<file path="src/rtl/dma_bus_arbiter_pkg.sv">
// Shared constants for the DMA bus arbiter: FSM state encoding and block geometry.
package dma_bus_arbiter_pkg;

  localparam int unsigned STATE_W = 2;

  localparam logic [STATE_W-1:0] ST_IDLE     = 2'd0;
  localparam logic [STATE_W-1:0] ST_CMD      = 2'd1;
  localparam logic [STATE_W-1:0] ST_WAIT_GNT = 2'd2;
  localparam logic [STATE_W-1:0] ST_GRANT    = 2'd3;

  localparam int unsigned WORD_SIZE         = 32;
  localparam int unsigned DMA_BLOCK_WORDS   = 12;
  // DMA counts words 0..11 and then drops BR on interrupt, so BG stays high one extra cycle.
  localparam int unsigned DMA_NOMINAL_GRANT = DMA_BLOCK_WORDS + 1;

endpackage

</file>
<file path="src/rtl/dma_bus_arbiter_if.sv">
// Handshake bundle between the DMA controller / CPU core and the bus arbiter.
//   dev_ready, cpu_mem_busy, BR, interrupt : towards the arbiter
//   cmd, BG, cpu_stall, dma_done, dma_err, xfer_count : from the arbiter
// Modports: slave = arbiter side, master = environment side.
interface dma_bus_arbiter_if #(
  parameter int unsigned CNT_W = 8
);

  logic             dev_ready;
  logic             cpu_mem_busy;
  logic             BR;
  logic             interrupt;
  logic             cmd;
  logic             BG;
  logic             cpu_stall;
  logic             dma_done;
  logic             dma_err;
  logic [CNT_W-1:0] xfer_count;

  modport slave (
    input  dev_ready, cpu_mem_busy, BR, interrupt,
    output cmd, BG, cpu_stall, dma_done, dma_err, xfer_count
  );

  modport master (
    output dev_ready, cpu_mem_busy, BR, interrupt,
    input  cmd, BG, cpu_stall, dma_done, dma_err, xfer_count
  );

endinterface

</file>
<file path="src/rtl/dma_bus_arbiter_wdog_timer.sv">
// Grant watchdog: counts cycles while run is high, flags expiry on the CYCLES-th cycle.
//   CLK, reset_n : clock, async active-low reset
//   clear        : restart the count from zero
//   run          : count this cycle (grant active)
//   expire_c     : combinational, high during the CYCLES-th running cycle
module dma_bus_arbiter_wdog_timer #(
  parameter int unsigned CYCLES = 32
) (
  input  logic CLK,
  input  logic reset_n,
  input  logic clear,
  input  logic run,
  output logic expire_c
);

  localparam int unsigned CW = $clog2(CYCLES + 1);

  logic [CW-1:0] cnt_q;

  // Running cycle counter, holds at the expiry value.
  always_ff @(posedge CLK or negedge reset_n) begin
    if (!reset_n) begin
      cnt_q <= '0;
    end else if (clear) begin
      cnt_q <= '0;
    end else if (run && !expire_c) begin
      cnt_q <= cnt_q + CW'(1);
    end
  end

  assign expire_c = run && (cnt_q == CW'(CYCLES - 1));

endmodule

</file>
<file path="src/rtl/dma_bus_arbiter.sv">
// CPU-side responder for the DMA bus handshake: issues cmd when a device block is ready,
// grants the bus once the CPU data port is idle, stalls the CPU during the grant, reports
// done/abort and counts completed transfers.
//   CLK, reset_n : clock, async active-low reset
//   bus (slave)  : dev_ready, cpu_mem_busy, BR, interrupt in;
//                  cmd, BG, cpu_stall, dma_done, dma_err, xfer_count out (all registered)
// Optional build macro DMA_WATCHDOG_EN adds a grant watchdog (WDOG_CYCLES).
module dma_bus_arbiter
  import dma_bus_arbiter_pkg::*;
#(
  parameter int unsigned CNT_W = 8
`ifdef DMA_WATCHDOG_EN
  , parameter int unsigned WDOG_CYCLES = 32
`endif
) (
  input  logic            CLK,
  input  logic            reset_n,
  dma_bus_arbiter_if.slave bus
);

  logic [STATE_W-1:0] state_q, state_d;
  logic               cmd_q, cmd_d;
  logic               bg_q, bg_d;
  logic               stall_q, stall_d;
  logic               done_q, done_d;
  logic               err_q, err_d;
  logic [CNT_W-1:0]   count_q, count_d;
  logic               pending_q, pending_d;
  logic               done_seen_q, done_seen_d;
  logic               br_ok;

`ifdef DMA_WATCHDOG_EN
  logic br_block_q, br_block_d;
  logic wdog_expire_c;

  dma_bus_arbiter_wdog_timer #(
    .CYCLES (WDOG_CYCLES)
  ) u_wdog (
    .CLK      (CLK),
    .reset_n  (reset_n),
    .clear    (state_q != ST_GRANT),
    .run      (state_q == ST_GRANT),
    .expire_c (wdog_expire_c)
  );
`endif

  // State and output registers.
  always_ff @(posedge CLK or negedge reset_n) begin
    if (!reset_n) begin
      state_q     <= ST_IDLE;
      cmd_q       <= 1'b0;
      bg_q        <= 1'b0;
      stall_q     <= 1'b0;
      done_q      <= 1'b0;
      err_q       <= 1'b0;
      count_q     <= '0;
      pending_q   <= 1'b0;
      done_seen_q <= 1'b0;
`ifdef DMA_WATCHDOG_EN
      br_block_q  <= 1'b0;
`endif
    end else begin
      state_q     <= state_d;
      cmd_q       <= cmd_d;
      bg_q        <= bg_d;
      stall_q     <= stall_d;
      done_q      <= done_d;
      err_q       <= err_d;
      count_q     <= count_d;
      pending_q   <= pending_d;
      done_seen_q <= done_seen_d;
`ifdef DMA_WATCHDOG_EN
      br_block_q  <= br_block_d;
`endif
    end
  end

  // Next-state and next-output logic.
  always_comb begin
    state_d     = state_q;
    cmd_d       = cmd_q;
    bg_d        = bg_q;
    stall_d     = stall_q;
    done_d      = 1'b0;
    err_d       = 1'b0;
    count_d     = count_q;
    pending_d   = pending_q;
    done_seen_d = done_seen_q;
`ifdef DMA_WATCHDOG_EN
    // A BR left high after a watchdog abort is ignored until it is seen low once.
    br_block_d  = br_block_q && bus.BR;
    br_ok       = bus.BR && !br_block_q;
`else
    br_ok       = bus.BR;
`endif

    // One-deep request queue for blocks that arrive while busy.
    if (bus.dev_ready && (state_q != ST_IDLE)) begin
      pending_d = 1'b1;
    end

    case (state_q)
      ST_IDLE: begin
        if (bus.dev_ready || pending_q) begin
          state_d   = ST_CMD;
          cmd_d     = 1'b1;
          pending_d = 1'b0;
        end
      end
      ST_CMD: begin
        if (br_ok) begin
          state_d = ST_WAIT_GNT;
          cmd_d   = 1'b0;
          stall_d = 1'b1;
        end
      end
      ST_WAIT_GNT: begin
        if (!bus.BR) begin
          state_d = ST_IDLE;
          stall_d = 1'b0;
          err_d   = 1'b1;
        end else if (!bus.cpu_mem_busy) begin
          state_d     = ST_GRANT;
          bg_d        = 1'b1;
          done_seen_d = 1'b0;
        end
      end
      ST_GRANT: begin
        if (bus.interrupt) begin
          done_seen_d = 1'b1;
        end
        if (!bus.BR) begin
          state_d = ST_IDLE;
          bg_d    = 1'b0;
          stall_d = 1'b0;
          if (done_seen_q || bus.interrupt) begin
            done_d  = 1'b1;
            count_d = count_q + CNT_W'(1);
          end else begin
            err_d = 1'b1;
          end
        end
`ifdef DMA_WATCHDOG_EN
        else if (wdog_expire_c) begin
          state_d    = ST_IDLE;
          bg_d       = 1'b0;
          stall_d    = 1'b0;
          err_d      = 1'b1;
          br_block_d = 1'b1;
        end
`endif
      end
      default: begin
        state_d = ST_IDLE;
      end
    endcase
  end

  assign bus.cmd        = cmd_q;
  assign bus.BG         = bg_q;
  assign bus.cpu_stall  = stall_q;
  assign bus.dma_done   = done_q;
  assign bus.dma_err    = err_q;
  assign bus.xfer_count = count_q;

endmodule

</file>
<file path="src/flat_wrapper.sv">
// flat-port wrapper written by rule: the top's interface ports become plain ports
module dma_bus_arbiter_flat import dma_bus_arbiter_pkg::*;
#(
  parameter int unsigned CNT_W = 8

)
  (CLK, reset_n, bus_dev_ready, bus_cpu_mem_busy, bus_BR, bus_interrupt, bus_cmd, bus_BG, bus_cpu_stall, bus_dma_done, bus_dma_err, bus_xfer_count);
  dma_bus_arbiter_if #(.CNT_W(CNT_W)) bus_i ();
  input  logic CLK;
  input  logic reset_n;
  input wire logic [$bits(bus_i.dev_ready)-1:0] bus_dev_ready;
  input wire logic [$bits(bus_i.cpu_mem_busy)-1:0] bus_cpu_mem_busy;
  input wire logic [$bits(bus_i.BR)-1:0] bus_BR;
  input wire logic [$bits(bus_i.interrupt)-1:0] bus_interrupt;
  output wire logic [$bits(bus_i.cmd)-1:0] bus_cmd;
  output wire logic [$bits(bus_i.BG)-1:0] bus_BG;
  output wire logic [$bits(bus_i.cpu_stall)-1:0] bus_cpu_stall;
  output wire logic [$bits(bus_i.dma_done)-1:0] bus_dma_done;
  output wire logic [$bits(bus_i.dma_err)-1:0] bus_dma_err;
  output wire logic [$bits(bus_i.xfer_count)-1:0] bus_xfer_count;
  assign bus_i.dev_ready = bus_dev_ready;
  assign bus_i.cpu_mem_busy = bus_cpu_mem_busy;
  assign bus_i.BR = bus_BR;
  assign bus_i.interrupt = bus_interrupt;
  assign bus_cmd = bus_i.cmd;
  assign bus_BG = bus_i.BG;
  assign bus_cpu_stall = bus_i.cpu_stall;
  assign bus_dma_done = bus_i.dma_done;
  assign bus_dma_err = bus_i.dma_err;
  assign bus_xfer_count = bus_i.xfer_count;
  dma_bus_arbiter #(.CNT_W(CNT_W)) u_core (.CLK(CLK), .reset_n(reset_n), .bus(bus_i));
endmodule
</file>
<file path="config.mk">
export PLATFORM = asap7
export DESIGN_NAME = dma_bus_arbiter_flat
export DESIGN_NICKNAME = d
export VERILOG_FILES = /design/src/rtl/dma_bus_arbiter_pkg.sv /design/src/rtl/dma_bus_arbiter_if.sv /design/src/rtl/dma_bus_arbiter_wdog_timer.sv /design/src/rtl/dma_bus_arbiter.sv /design/src/flat_wrapper.sv
export SDC_FILE = /design/constraint.sdc
export NUM_CORES = 1
export LEC_CHECK = 0
export ABC_AREA = 1
export BUFFER_PORTS_ARGS = -buffer_cell BUFx2_ASAP7_75t_R
export CAP_MARGIN = 0
export CORE_UTILIZATION = 50
export CORNER = TC
export CTS_CLUSTER_DIAMETER = 5
export DETAILED_ROUTE_END_ITERATION = 16
export GPL_TIMING_DRIVEN = 0
export PLACE_DENSITY = 0.74
export SLEW_MARGIN = 5
export SYNTH_ARGS = -nofsm -noshare
export SYNTH_HDL_FRONTEND = slang
export SYNTH_SLANG_ARGS = --single-unit
</file>
<file path="constraint.sdc">
# times in ps, capacitances in fF
create_clock -name CLK -period 549 [get_ports CLK]
set_input_delay 54.9 -clock CLK [delete_from_list [all_inputs] [get_ports CLK]]
set_output_delay 54.9 -clock CLK [all_outputs]
set_load 1 [all_outputs]
</file>
==> results of run 1 <==
==> cells in the final DEF (no fill, tap or decap) <==
master / instances
DFFASRHQNx1: 17
AND2x2: 4
BUFx6f: 1
XOR2x2: 1
OA21x2: 3
NOR3x1: 3
BUFx2: 22
NOR2x2: 5
NAND2x1: 9
OR3x1: 3
INVx1: 20
NAND2x2: 2
TIEHIx1: 17
AND3x1: 3
NOR2x1: 9
XOR2x1: 1
OAI21x1: 4
NAND3x1: 2
INVx4: 1
BUFx3: 1
AO21x1: 1
AOI21x1: 5
==> metrics by stage <==
stage / cells / total power (uW) / hold WS, ps
4_1_cts: 172 / 168 / 13.1
2_1_floorplan: 112 / 131 / 33.7
5_1_grt: 172 / 174 / 10.5
3_5_place_dp: 168 / 150 / 57.1
6_report: 172 / 167 / 10.7
3_3_place_gp: 168 / 149 / 56.5
==> layer usage <==
metal	wire [um]	vias up	track usage	share of wire
M7	0	-	0	0
M6	0	0	0	0
M5	11	0	0.0282	0.057
M4	14	13	0.0236	0.073
M3	99	26	0.104	0.51
M2	68	476	0.0995	0.35
M1	-	345	-	-
==> area by class of cell <==
| class | instances | area share |
|---|---|---|
| buffer | 2 | 0.0136 |
| multi-input combinational | 55 | 0.353 |
| clock buffer | 4 | 0.0170 |
| tie | 17 | 0.0434 |
| tap | 38 | 0.0646 |
| sequential | 17 | 0.376 |
| timing repair buffer | 18 | 0.0765 |
| inverter | 21 | 0.0561 |
==> state kept, by name, indices dropped and copies added, names as in the netlist <==
signal and flops:
u_core.done_seen_q 1, u_core.bus.dma_done 1, u_core.bus.cpu_stall 1, u_core.bus.cmd 1, u_core.bus.dma_err 1, u_core.bus.BG 1
u_core.state_q 2, u_core.pending_q 1, u_core.bus.xfer_count 8
==> cells by family (layout without fill, tap and decap cells) <==
group | count (synthesis) | after routing | synth area share
AO/OA/AOI/OAI | 13 | 13 | 0.105
XOR/XNOR | 2 | 2 | 0.0244
buffers and inverters | 23 | 45 | 0.0870
flip-flops | 17 | 17 | 0.469
other | 1 | 17 | 0.00318
AND/OR/NAND/NOR | 40 | 40 | 0.311
==> report_power, final <==
part	switching (uW)	total [uW]	internal [uW]
clock network	11.1	18.6	7.44
logic	46.3	81.7	35.4
registers	11.3	66.6	55.2
==> how the worst max path moves through the flow <==
stage	to	slack, ps	cells after the start
after CTS	bus_xfer_count[2]	317	2
after global placement	u_core.bus.xfer_count[6]	323	5
after detailed placement	u_core.bus.xfer_count[6]	322	5
after global routing	bus_xfer_count[2]	311	2
final	u_core.bus.xfer_count[6]	318	5
after floorplan	u_core.bus.xfer_count[6]	337	5
==> flow_metrics.env, run 1 <==
export IMPL_ioPinCount=19
export IMPL_status="completed"
export IMPL_tightest_slew_ps=72.2
export IMPL_period_minus_slack_ps=231
export IMPL_via_per_inst=5.00
export IMPL_synth_distinct_cells=21
export IMPL_fmax_ghz=4.33
export IMPL_hold_class="input pin to async pin"
export IMPL_post_route_drc_count=0
export IMPL_num_antenna_cells=0
export IMPL_postCtsHoldBufs=0
export IMPL_synthTopCellsByArea="DFFASRHQNx1 (47%), INVx1 (6.4%), NAND2x1 (5.7%)"
export IMPL_finalCritPeriodShare=0.420
export IMPL_critPathBufInv=0
export IMPL_grt_max_degree=18
export IMPL_synthTopCellsByCount="INVx1 (20), DFFASRHQNx1 (17), NAND2x1 (9), NOR2x1 (9)"
export IMPL_grt_pass1_wl_um=337
export IMPL_cpMostUsedCell="NOR2x2"
export IMPL_cts_buffer_depth=2
export IMPL_r2r_start="u_core.state_q[1]"
export IMPL_finClkSkew_ps=3.93
export IMPL_place_area_sq_um=16.9
export IMPL_crit_slowest_cell="DFFASRHQNx1"
export IMPL_setup_tns_ps=0
export IMPL_nets=141
export IMPL_vias=860
export IMPL_cp_end_kind="register"
export IMPL_synthFlopType="DFFASRHQNx1"
export IMPL_reg2reg_slack_ps=318
export IMPL_clk_latency_ps=44
export IMPL_cts_resized=0
export IMPL_cts_htree_levels=1
export IMPL_path_class="register to register"
export IMPL_rows=19
export IMPL_multiInputGateArea_sq_um=6.05
export IMPL_critPathRequiredTime_ps=576
export IMPL_dieArea_sq_um=52.4
export IMPL_yosysTopAreaCell="DFFASRHQNx1"
export IMPL_fillCellCount=178
export IMPL_post_route_util=0.645
export IMPL_cts_buffers=3
export IMPL_critPathMaxStageDelay_ps=82
export IMPL_cp_start_kind="register"
export IMPL_hold_viol_final=0
export IMPL_syn_to_final_growth_pct=24.8
export IMPL_p_per_area_nw_per_um2=9730
export IMPL_routabilityCongestion=0.472
export IMPL_track_usage=0.0518
export IMPL_synth_most_common_cell="INVx1"
export IMPL_finalWorstSetupSlack_ps=318
export IMPL_final_area_sq_um=17.1
export IMPL_drt_iter0_drc=3
export IMPL_drv_slew=0
export IMPL_start_util=0.516
export IMPL_r2r_end="u_core.bus.xfer_count[6]"
export IMPL_rsz0062_at_grt="false"
export IMPL_crit_start="u_core.state_q[1]"
export IMPL_yosysWarnings=1
export IMPL_clk_pin_slew_worst_paths_ps=30
export IMPL_leakage_uw=0.0104
export IMPL_synthArstFlopShare=1.00
export IMPL_grt_ovfl_total=0
export IMPL_syn_avg_cell_area_sq_um=0.143
export IMPL_maxCapViolCount=0
export IMPL_die_height_um=7.24
export IMPL_grt_pass1_vias=829
export IMPL_path_max_fanout=7
export IMPL_dp_hpwl_um=164
export IMPL_ys_ff_latch=17
export IMPL_place_ws_ps=322
export IMPL_first_pass_iters=3
export IMPL_clkSinkCount=17
export IMPL_synth_top_area_frac=0.469
export IMPL_syn_inst=96
export IMPL_post_cts_setup_buffers=0
export IMPL_ant_nets=0
export IMPL_yosysSeqAreaShare=0.469
export IMPL_cts_root_buf="BUFx2"
export IMPL_drt_wl_total_um=193
export IMPL_die_w_um=7.24
export IMPL_max_vdd_ir_drop_v=0.00376
export IMPL_drive_gt1_frac=0.299
export IMPL_core_area_sq_um=26.6
export IMPL_cpLargestDelayFamily="simple AND/OR/NAND/NOR gates"
export IMPL_drt_wirelength_per_cell_um=1.12
export IMPL_arrival_ps=258
export IMPL_cts_tree="built"
export IMPL_seq_area_sq_um=6.44
export IMPL_slew_limit_headroom=0.774
export IMPL_worst_r2r_path_depth=5
export IMPL_path_cells="NOR2x2, NAND2x2, NOR2x2, AND2x2, NOR2x2"
export IMPL_setup_viol=0
export IMPL_synth_area_sq_um=13.7
export IMPL_portBuffers=18
Power figures use the tool's default switching activity.
==> run 2, diff against run 1 <==
- ABC_AREA: 1 -> 0
- CORE_UTILIZATION: 50 -> 48
- PLACE_DENSITY: 0.74 -> 0.75
- clock period: 549 -> 210 ps (I/O delays scaled with it)
==> run 2 against run 1 <==
  * The run now ends with setup timing unresolved
  * Critical path depth stayed put
  * Power is 120% higher
  * Sequential cell count stayed put
  * Maximum frequency is 0.73% lower
  * Sequential power is 140% higher
  * Area after synthesis is 12% lower
  * Non-clock buffer count is 9 higher
  * Critical endpoint is now u_core.bus.xfer_count[5]
==> flow_metrics.env, run 2 <==
export IMPL_setup_viol=8
export IMPL_period_minus_slack_ps=232
export IMPL_synth_top_area_frac=0.531
export IMPL_final_cell_mix="BUFx2 (26), INVx1 (17), DFFASRHQNx1 (17), TIEHIx1 (17), AO21x1 (6)"
export IMPL_drt_iter0_drc=15
export IMPL_yosysTopAreaCell="DFFASRHQNx1"
export IMPL_fillCellCount=129
export IMPL_path_class="register to register"
export IMPL_tightest_slew_ps=74.3
export IMPL_hold_class="input pin to register"
export IMPL_maxCapViolCount=0
export IMPL_final_common_cell="BUFx2"
export IMPL_hold_viol_final=0
export IMPL_grt_busiest_layer="M2"
export IMPL_max_vdd_ir_drop_v=0.00825
export IMPL_routabilityCongestion=0.473
export IMPL_yosysSeqAreaShare=0.531
export IMPL_start_util=0.502
export IMPL_rsz0062_at_grt="true"
export IMPL_syn_avg_cell_area_sq_um=0.154
export IMPL_clkSinkCount=17
export IMPL_arrival_ps=259
export IMPL_placed_cells=148
export IMPL_use_m2=0.105
export IMPL_cts_root_buf="BUFx2"
export IMPL_globalRoutem3Util=0.102
export IMPL_drt_wirelength_per_cell_um=1.21
export IMPL_synthTopCellsByArea="DFFASRHQNx1 (53%), INVx1 (6.9%), AO21x1 (4.3%)"
export IMPL_syn_inst=79
export IMPL_nets=131
export IMPL_multiInputGateArea_sq_um=4.36
export IMPL_first_pass_iters=2
export IMPL_synthFlopType="DFFASRHQNx1"
export IMPL_dieArea_sq_um=49.4
export IMPL_dp_hpwl_um=143
export IMPL_drv_slew=0
export IMPL_die_w_um=7.03
export IMPL_num_antenna_cells=0
export IMPL_drt_wl_total_um=193
export IMPL_fmax_ghz=4.30
export IMPL_track_usage=0.0527
export IMPL_cts_buffers=3
export IMPL_cp_start_kind="register"
export IMPL_cp_end_kind="register"
export IMPL_synthArstFlopShare=1.00
export IMPL_ant_nets=0
export IMPL_status="finished with violations"
export IMPL_core_area_sq_um=24.1
export IMPL_grt_ovfl_total=0
export IMPL_leakage_uw=0.0102
export IMPL_finalWorstSetupSlack_ps=-22.4
export IMPL_die_height_um=7.03
export IMPL_final_cell_count_no_fill=160
export IMPL_place_area_sq_um=15.1
export IMPL_cts_buffer_depth=2
export IMPL_synth_distinct_cells=23
export IMPL_grt_max_degree=18
export IMPL_largest_reg_flops=8
export IMPL_slew_limit_headroom=0.768
export IMPL_violations="setup timing"
export IMPL_post_route_drc_count=0
export IMPL_synth_area_sq_um=12.1
export IMPL_use_m4=0.0185
export IMPL_yosysWarnings=1
export IMPL_syn_to_final_growth_pct=33.2
export IMPL_portBuffers=17
export IMPL_finClkSkew_ps=3.08
export IMPL_cts_htree_levels=1
export IMPL_final_area_sq_um=16.2
export IMPL_via_per_inst=5.03
export IMPL_ys_ff_latch=17
export IMPL_clk_pin_slew_worst_paths_ps=28
export IMPL_ioPinCount=19
export IMPL_grt_pass1_wl_um=324
export IMPL_whs_ps=7.48
export IMPL_synthTopCellsByCount="INVx1 (19), DFFASRHQNx1 (17), AO21x1 (6), AND2x2 (4)"
export IMPL_rows=18
export IMPL_critPathRequiredTime_ps=236
export IMPL_synth_most_common_cell="INVx1"
export IMPL_grt_pass1_vias=747
export IMPL_finalCritPeriodShare=1.11
export IMPL_clk_latency_ps=43
export IMPL_vias=804
export IMPL_total_power_uw=361
export IMPL_drive_gt1_frac=0.379
export IMPL_path_max_fanout=6
export IMPL_p_per_area_nw_per_um2=22400
export IMPL_seq_area_sq_um=6.44
export IMPL_cts_tree="built"
## run 2: worst paths after layout
kind	startpoint	end	slack, ps	depth (start not counted)
setup / recovery	u_core.state_q[1]	u_core.bus.xfer_count[5]	-22	5
hold reg to reg	u_core.pending_q	u_core.pending_q	63	1
min in group asynchronous	reset_n	u_core.bus.xfer_count[7]	11	3
hold / removal	bus_cpu_mem_busy	u_core.state_q[0]	7	3
setup reg to reg	u_core.state_q[1]	u_core.bus.xfer_count[5]	-22	5
max in group asynchronous	reset_n	u_core.bus.xfer_count[1]	177	3
## run 2: layout make-up
class / count / share of cell area
well taps: 36 / 0.0650
clock buffers: 4 / 0.0181
tie cells: 17 / 0.0460
inverters: 19 / 0.0542
repair buffers: 25 / 0.116
multi-input cells: 38 / 0.270
plain buffers: 4 / 0.0316
flip-flops and latches: 17 / 0.399
## run 2: through the flow
step                 util  setup WS [ps]  setup TNS [ps]
floorplan               -          -20.1           -76.9
global placement    0.626          -26.0            -117
detailed placement  0.626          -29.5            -131
CTS                 0.659          -24.0            -122
global route        0.669          -26.6            -147
finish              0.669          -22.4            -121
## run 2: logic make-up (layout without fill, tap and decap cells)
family          Yosys count  in the layout  synth area share
compound gates           18             18             0.178
buf+inv                  23             52             0.106
flops                    17             17             0.531
other cells               1             17           0.00361
xor+xnor                  5              5            0.0697
simple gates             15             15             0.112
## run 2: routing by layer
metal / up-vias / wire, um / share of wire
M1: 317 / - / -
M2: 428 / 66 / 0.34
M3: 41 / 97 / 0.50
M4: 18 / 15 / 0.078
M5: 0 / 13 / 0.067
M6: 0 / 0 / 0
M7: - / 0 / 0
## run 2: power breakdown
part / total, uW / internal, uW / switching (uW)
registers: 163 / 135 / 28.6
logic: 150 / 82.4 / 67.7
clock network: 47.8 / 19.4 / 28.3
## run 2: critical path: stages, from the launching register on
cell and delay [ps]:
DFFASRHQNx1 64, BUFx6f 23, OR4x1 38, AO211x2 33, OR4x1 41, XNOR2x1 14
## run 2: timing repair
item,CTS,global route
setup buffers,2,2
gates resized for setup,2,2
hold buffers,4,0
endpoints found under the setup margin,8,9
pin swaps,2,3
endpoints found under the hold margin,20,0
==> run 3, diff against run 2 <==
- SKIP_LAST_GASP: default -> 1
==> run 3 against run 2 <==
  * The run still ends with setup timing unresolved
  * Wire length fell by 0.52%
  * Global-route usage did not move
  * Maximum frequency fell by 0.25%
  * Critical path depth did not move
  * Via count fell by 0.50%
  * Worst hold slack barely moved
  * Clock skew rose by 0.066 ps
  * Worst setup slack got worse by 0.57 ps
  * Combinational power barely moved
  * Highest routed layer unchanged
==> flow_metrics.env, run 3 (same netlist as run 2, synthesis figures left out) <==
export IMPL_status="finished with violations"
export IMPL_violations="setup timing"
export IMPL_grt_pass1_vias=745
export IMPL_via_per_inst=5.00
export IMPL_worst_r2r_path_depth=5
export IMPL_cts_root_buf="BUFx2"
export IMPL_rows=18
export IMPL_vias=800
export IMPL_core_area_sq_um=24.1
export IMPL_rsz0062_at_grt="true"
export IMPL_dr_wl_m4_um=15
export IMPL_routabilityCongestion=0.473
export IMPL_critPathMaxStageDelay_ps=64
export IMPL_grt_pass1_wl_um=324
export IMPL_clk_pin_slew_worst_paths_ps=28
export IMPL_drt_iter0_drc=15
export IMPL_reg2reg_slack_ps=-23
export IMPL_grt_ovfl_total=0
export IMPL_setup_viol=8
export IMPL_drt_wirelength_per_cell_um=1.20
export IMPL_critPathCapture="u_core.bus.xfer_count[5]"
export IMPL_portBuffers=17
export IMPL_num_antenna_cells=0
export IMPL_r2r_end="u_core.bus.xfer_count[5]"
export IMPL_critPathRequiredTime_ps=236
export IMPL_slew_limit_headroom=0.769
export IMPL_finalCritPeriodShare=1.11
export IMPL_wirelength_m2_um=67
export IMPL_drt_wl_total_um=192
export IMPL_post_route_util=0.669
export IMPL_hold_viol_final=0
export IMPL_min_from="bus_cpu_mem_busy"
export IMPL_finalWorstSetupSlack_ps=-22.9
export IMPL_post_route_drc_count=0
export IMPL_cts_htree_levels=1
export IMPL_ant_nets=0
export IMPL_syn_to_final_growth_pct=33.2
export IMPL_finClkSkew_ps=3.15
export IMPL_nets=131
export IMPL_ioPinCount=19
export IMPL_cts_buffer_depth=2
export IMPL_dieArea_sq_um=49.4
export IMPL_path_max_fanout=6
export IMPL_p_per_area_nw_per_um2=22400
export IMPL_final_cell_mix="BUFx2 (26), INVx1 (17), DFFASRHQNx1 (17), TIEHIx1 (17), AO21x1 (6)"
export IMPL_leakage_uw=0.0102
export IMPL_path_cells="BUFx6f, OR4x1, AO211x2, OR4x1, XNOR2x1"
export IMPL_tightest_slew_ps=73.9
export IMPL_final_common_cell="BUFx2"
export IMPL_dp_hpwl_um=143
export IMPL_crit_start="u_core.state_q[1]"
export IMPL_wl_m3_um=97
export IMPL_cpMostUsedCell="OR4x1"
export IMPL_crit_slowest_cell="DFFASRHQNx1"
export IMPL_clk_latency_ps=43
export IMPL_maxCapViolCount=0
export IMPL_grt_max_degree=18
export IMPL_first_pass_iters=2
export IMPL_clkSinkCount=17
export IMPL_largest_reg_flops=8
export IMPL_hold_class="input pin to register"
export IMPL_track_usage=0.0527
export IMPL_cts_tree="built"
export IMPL_start_util=0.502
export IMPL_period_minus_slack_ps=233
export IMPL_die_w_um=7.03
export IMPL_cp_end_kind="register"
export IMPL_path_class="register to register"
export IMPL_whs_ps=7.48
export IMPL_cp_start_kind="register"
export IMPL_dr_max_layer_used="M5"
export IMPL_drv_slew=0
export IMPL_fmax_ghz=4.29
export IMPL_die_height_um=7.03
export IMPL_drive_gt1_frac=0.379
export IMPL_max_vdd_ir_drop_v=0.00824
export IMPL_cts_buffers=3
export IMPL_arrival_ps=259
export IMPL_r2r_start="u_core.state_q[1]"
[run 3: final cells by class]
class / instances / area [sq um]
fill: 129 / 7.99
sequential: 17 / 6.44
multi-input combinational: 38 / 4.36
timing repair buffer: 25 / 1.88
tap: 36 / 1.05
inverter: 19 / 0.875
tie: 17 / 0.744
buffer: 4 / 0.510
clock buffer: 4 / 0.292
[run 3: repair_timing]
action,4_1_cts,5_1_grt
gates resized for setup,1,3
setup endpoints to repair,8,9
endpoints found under the hold margin,20,0
pin swaps,1,3
hold buffers,4,0
setup buffers,2,2
[run 3: routing by layer]
| metal | GRT usage | vias to the layer above |
|---|---|---|
| M7 | 0 | - |
| M6 | 0 | 0 |
| M5 | 0.0353 | 0 |
| M4 | 0.0185 | 18 |
| M3 | 0.102 | 42 |
| M2 | 0.105 | 423 |
| M1 | - | 317 |
[run 3: through the flow]
stage / setup WS (ps) / area (sq um) / instances / TNS (ps) / total power [uW]
floorplan: -20.1 / 12.8 / 95 / -76.9 / 266
global placement: -26.0 / 15.1 / 148 / -117 / 306
detailed placement: -29.5 / 15.1 / 148 / -131 / 309
CTS: -24.0 / 15.9 / 158 / -127 / 360
global route: -26.6 / 16.2 / 160 / -148 / 376
finish: -22.9 / 16.2 / 160 / -123 / 361
[run 3: worst min-delay path by stage]
stage                           end  depth (start not counted)
6_report          u_core.state_q[0]                          3
5_1_grt           u_core.state_q[0]                          3
4_1_cts           u_core.state_q[0]                          3
3_5_place_dp   u_core.bus.cpu_stall                          1
3_3_place_gp   u_core.bus.cpu_stall                          1
2_1_floorplan         u_core.bus.BG                          0
[run 3: where the power goes]
part           total [uW]  internal [uW]  switching (uW)
Sequential            163            135            28.6
Clock                47.7           19.4            28.3
Combinational         150           82.5            67.7
[run 3: critical path: cells and delay by family (launching register included)]
family,cells,cell delay (ps)
AOI/OAI and AO/OA,1,34
xor gates and xnor gates,1,14
buffers and inverters,1,23
DFF,1,64
and+or+nand+nor,2,79
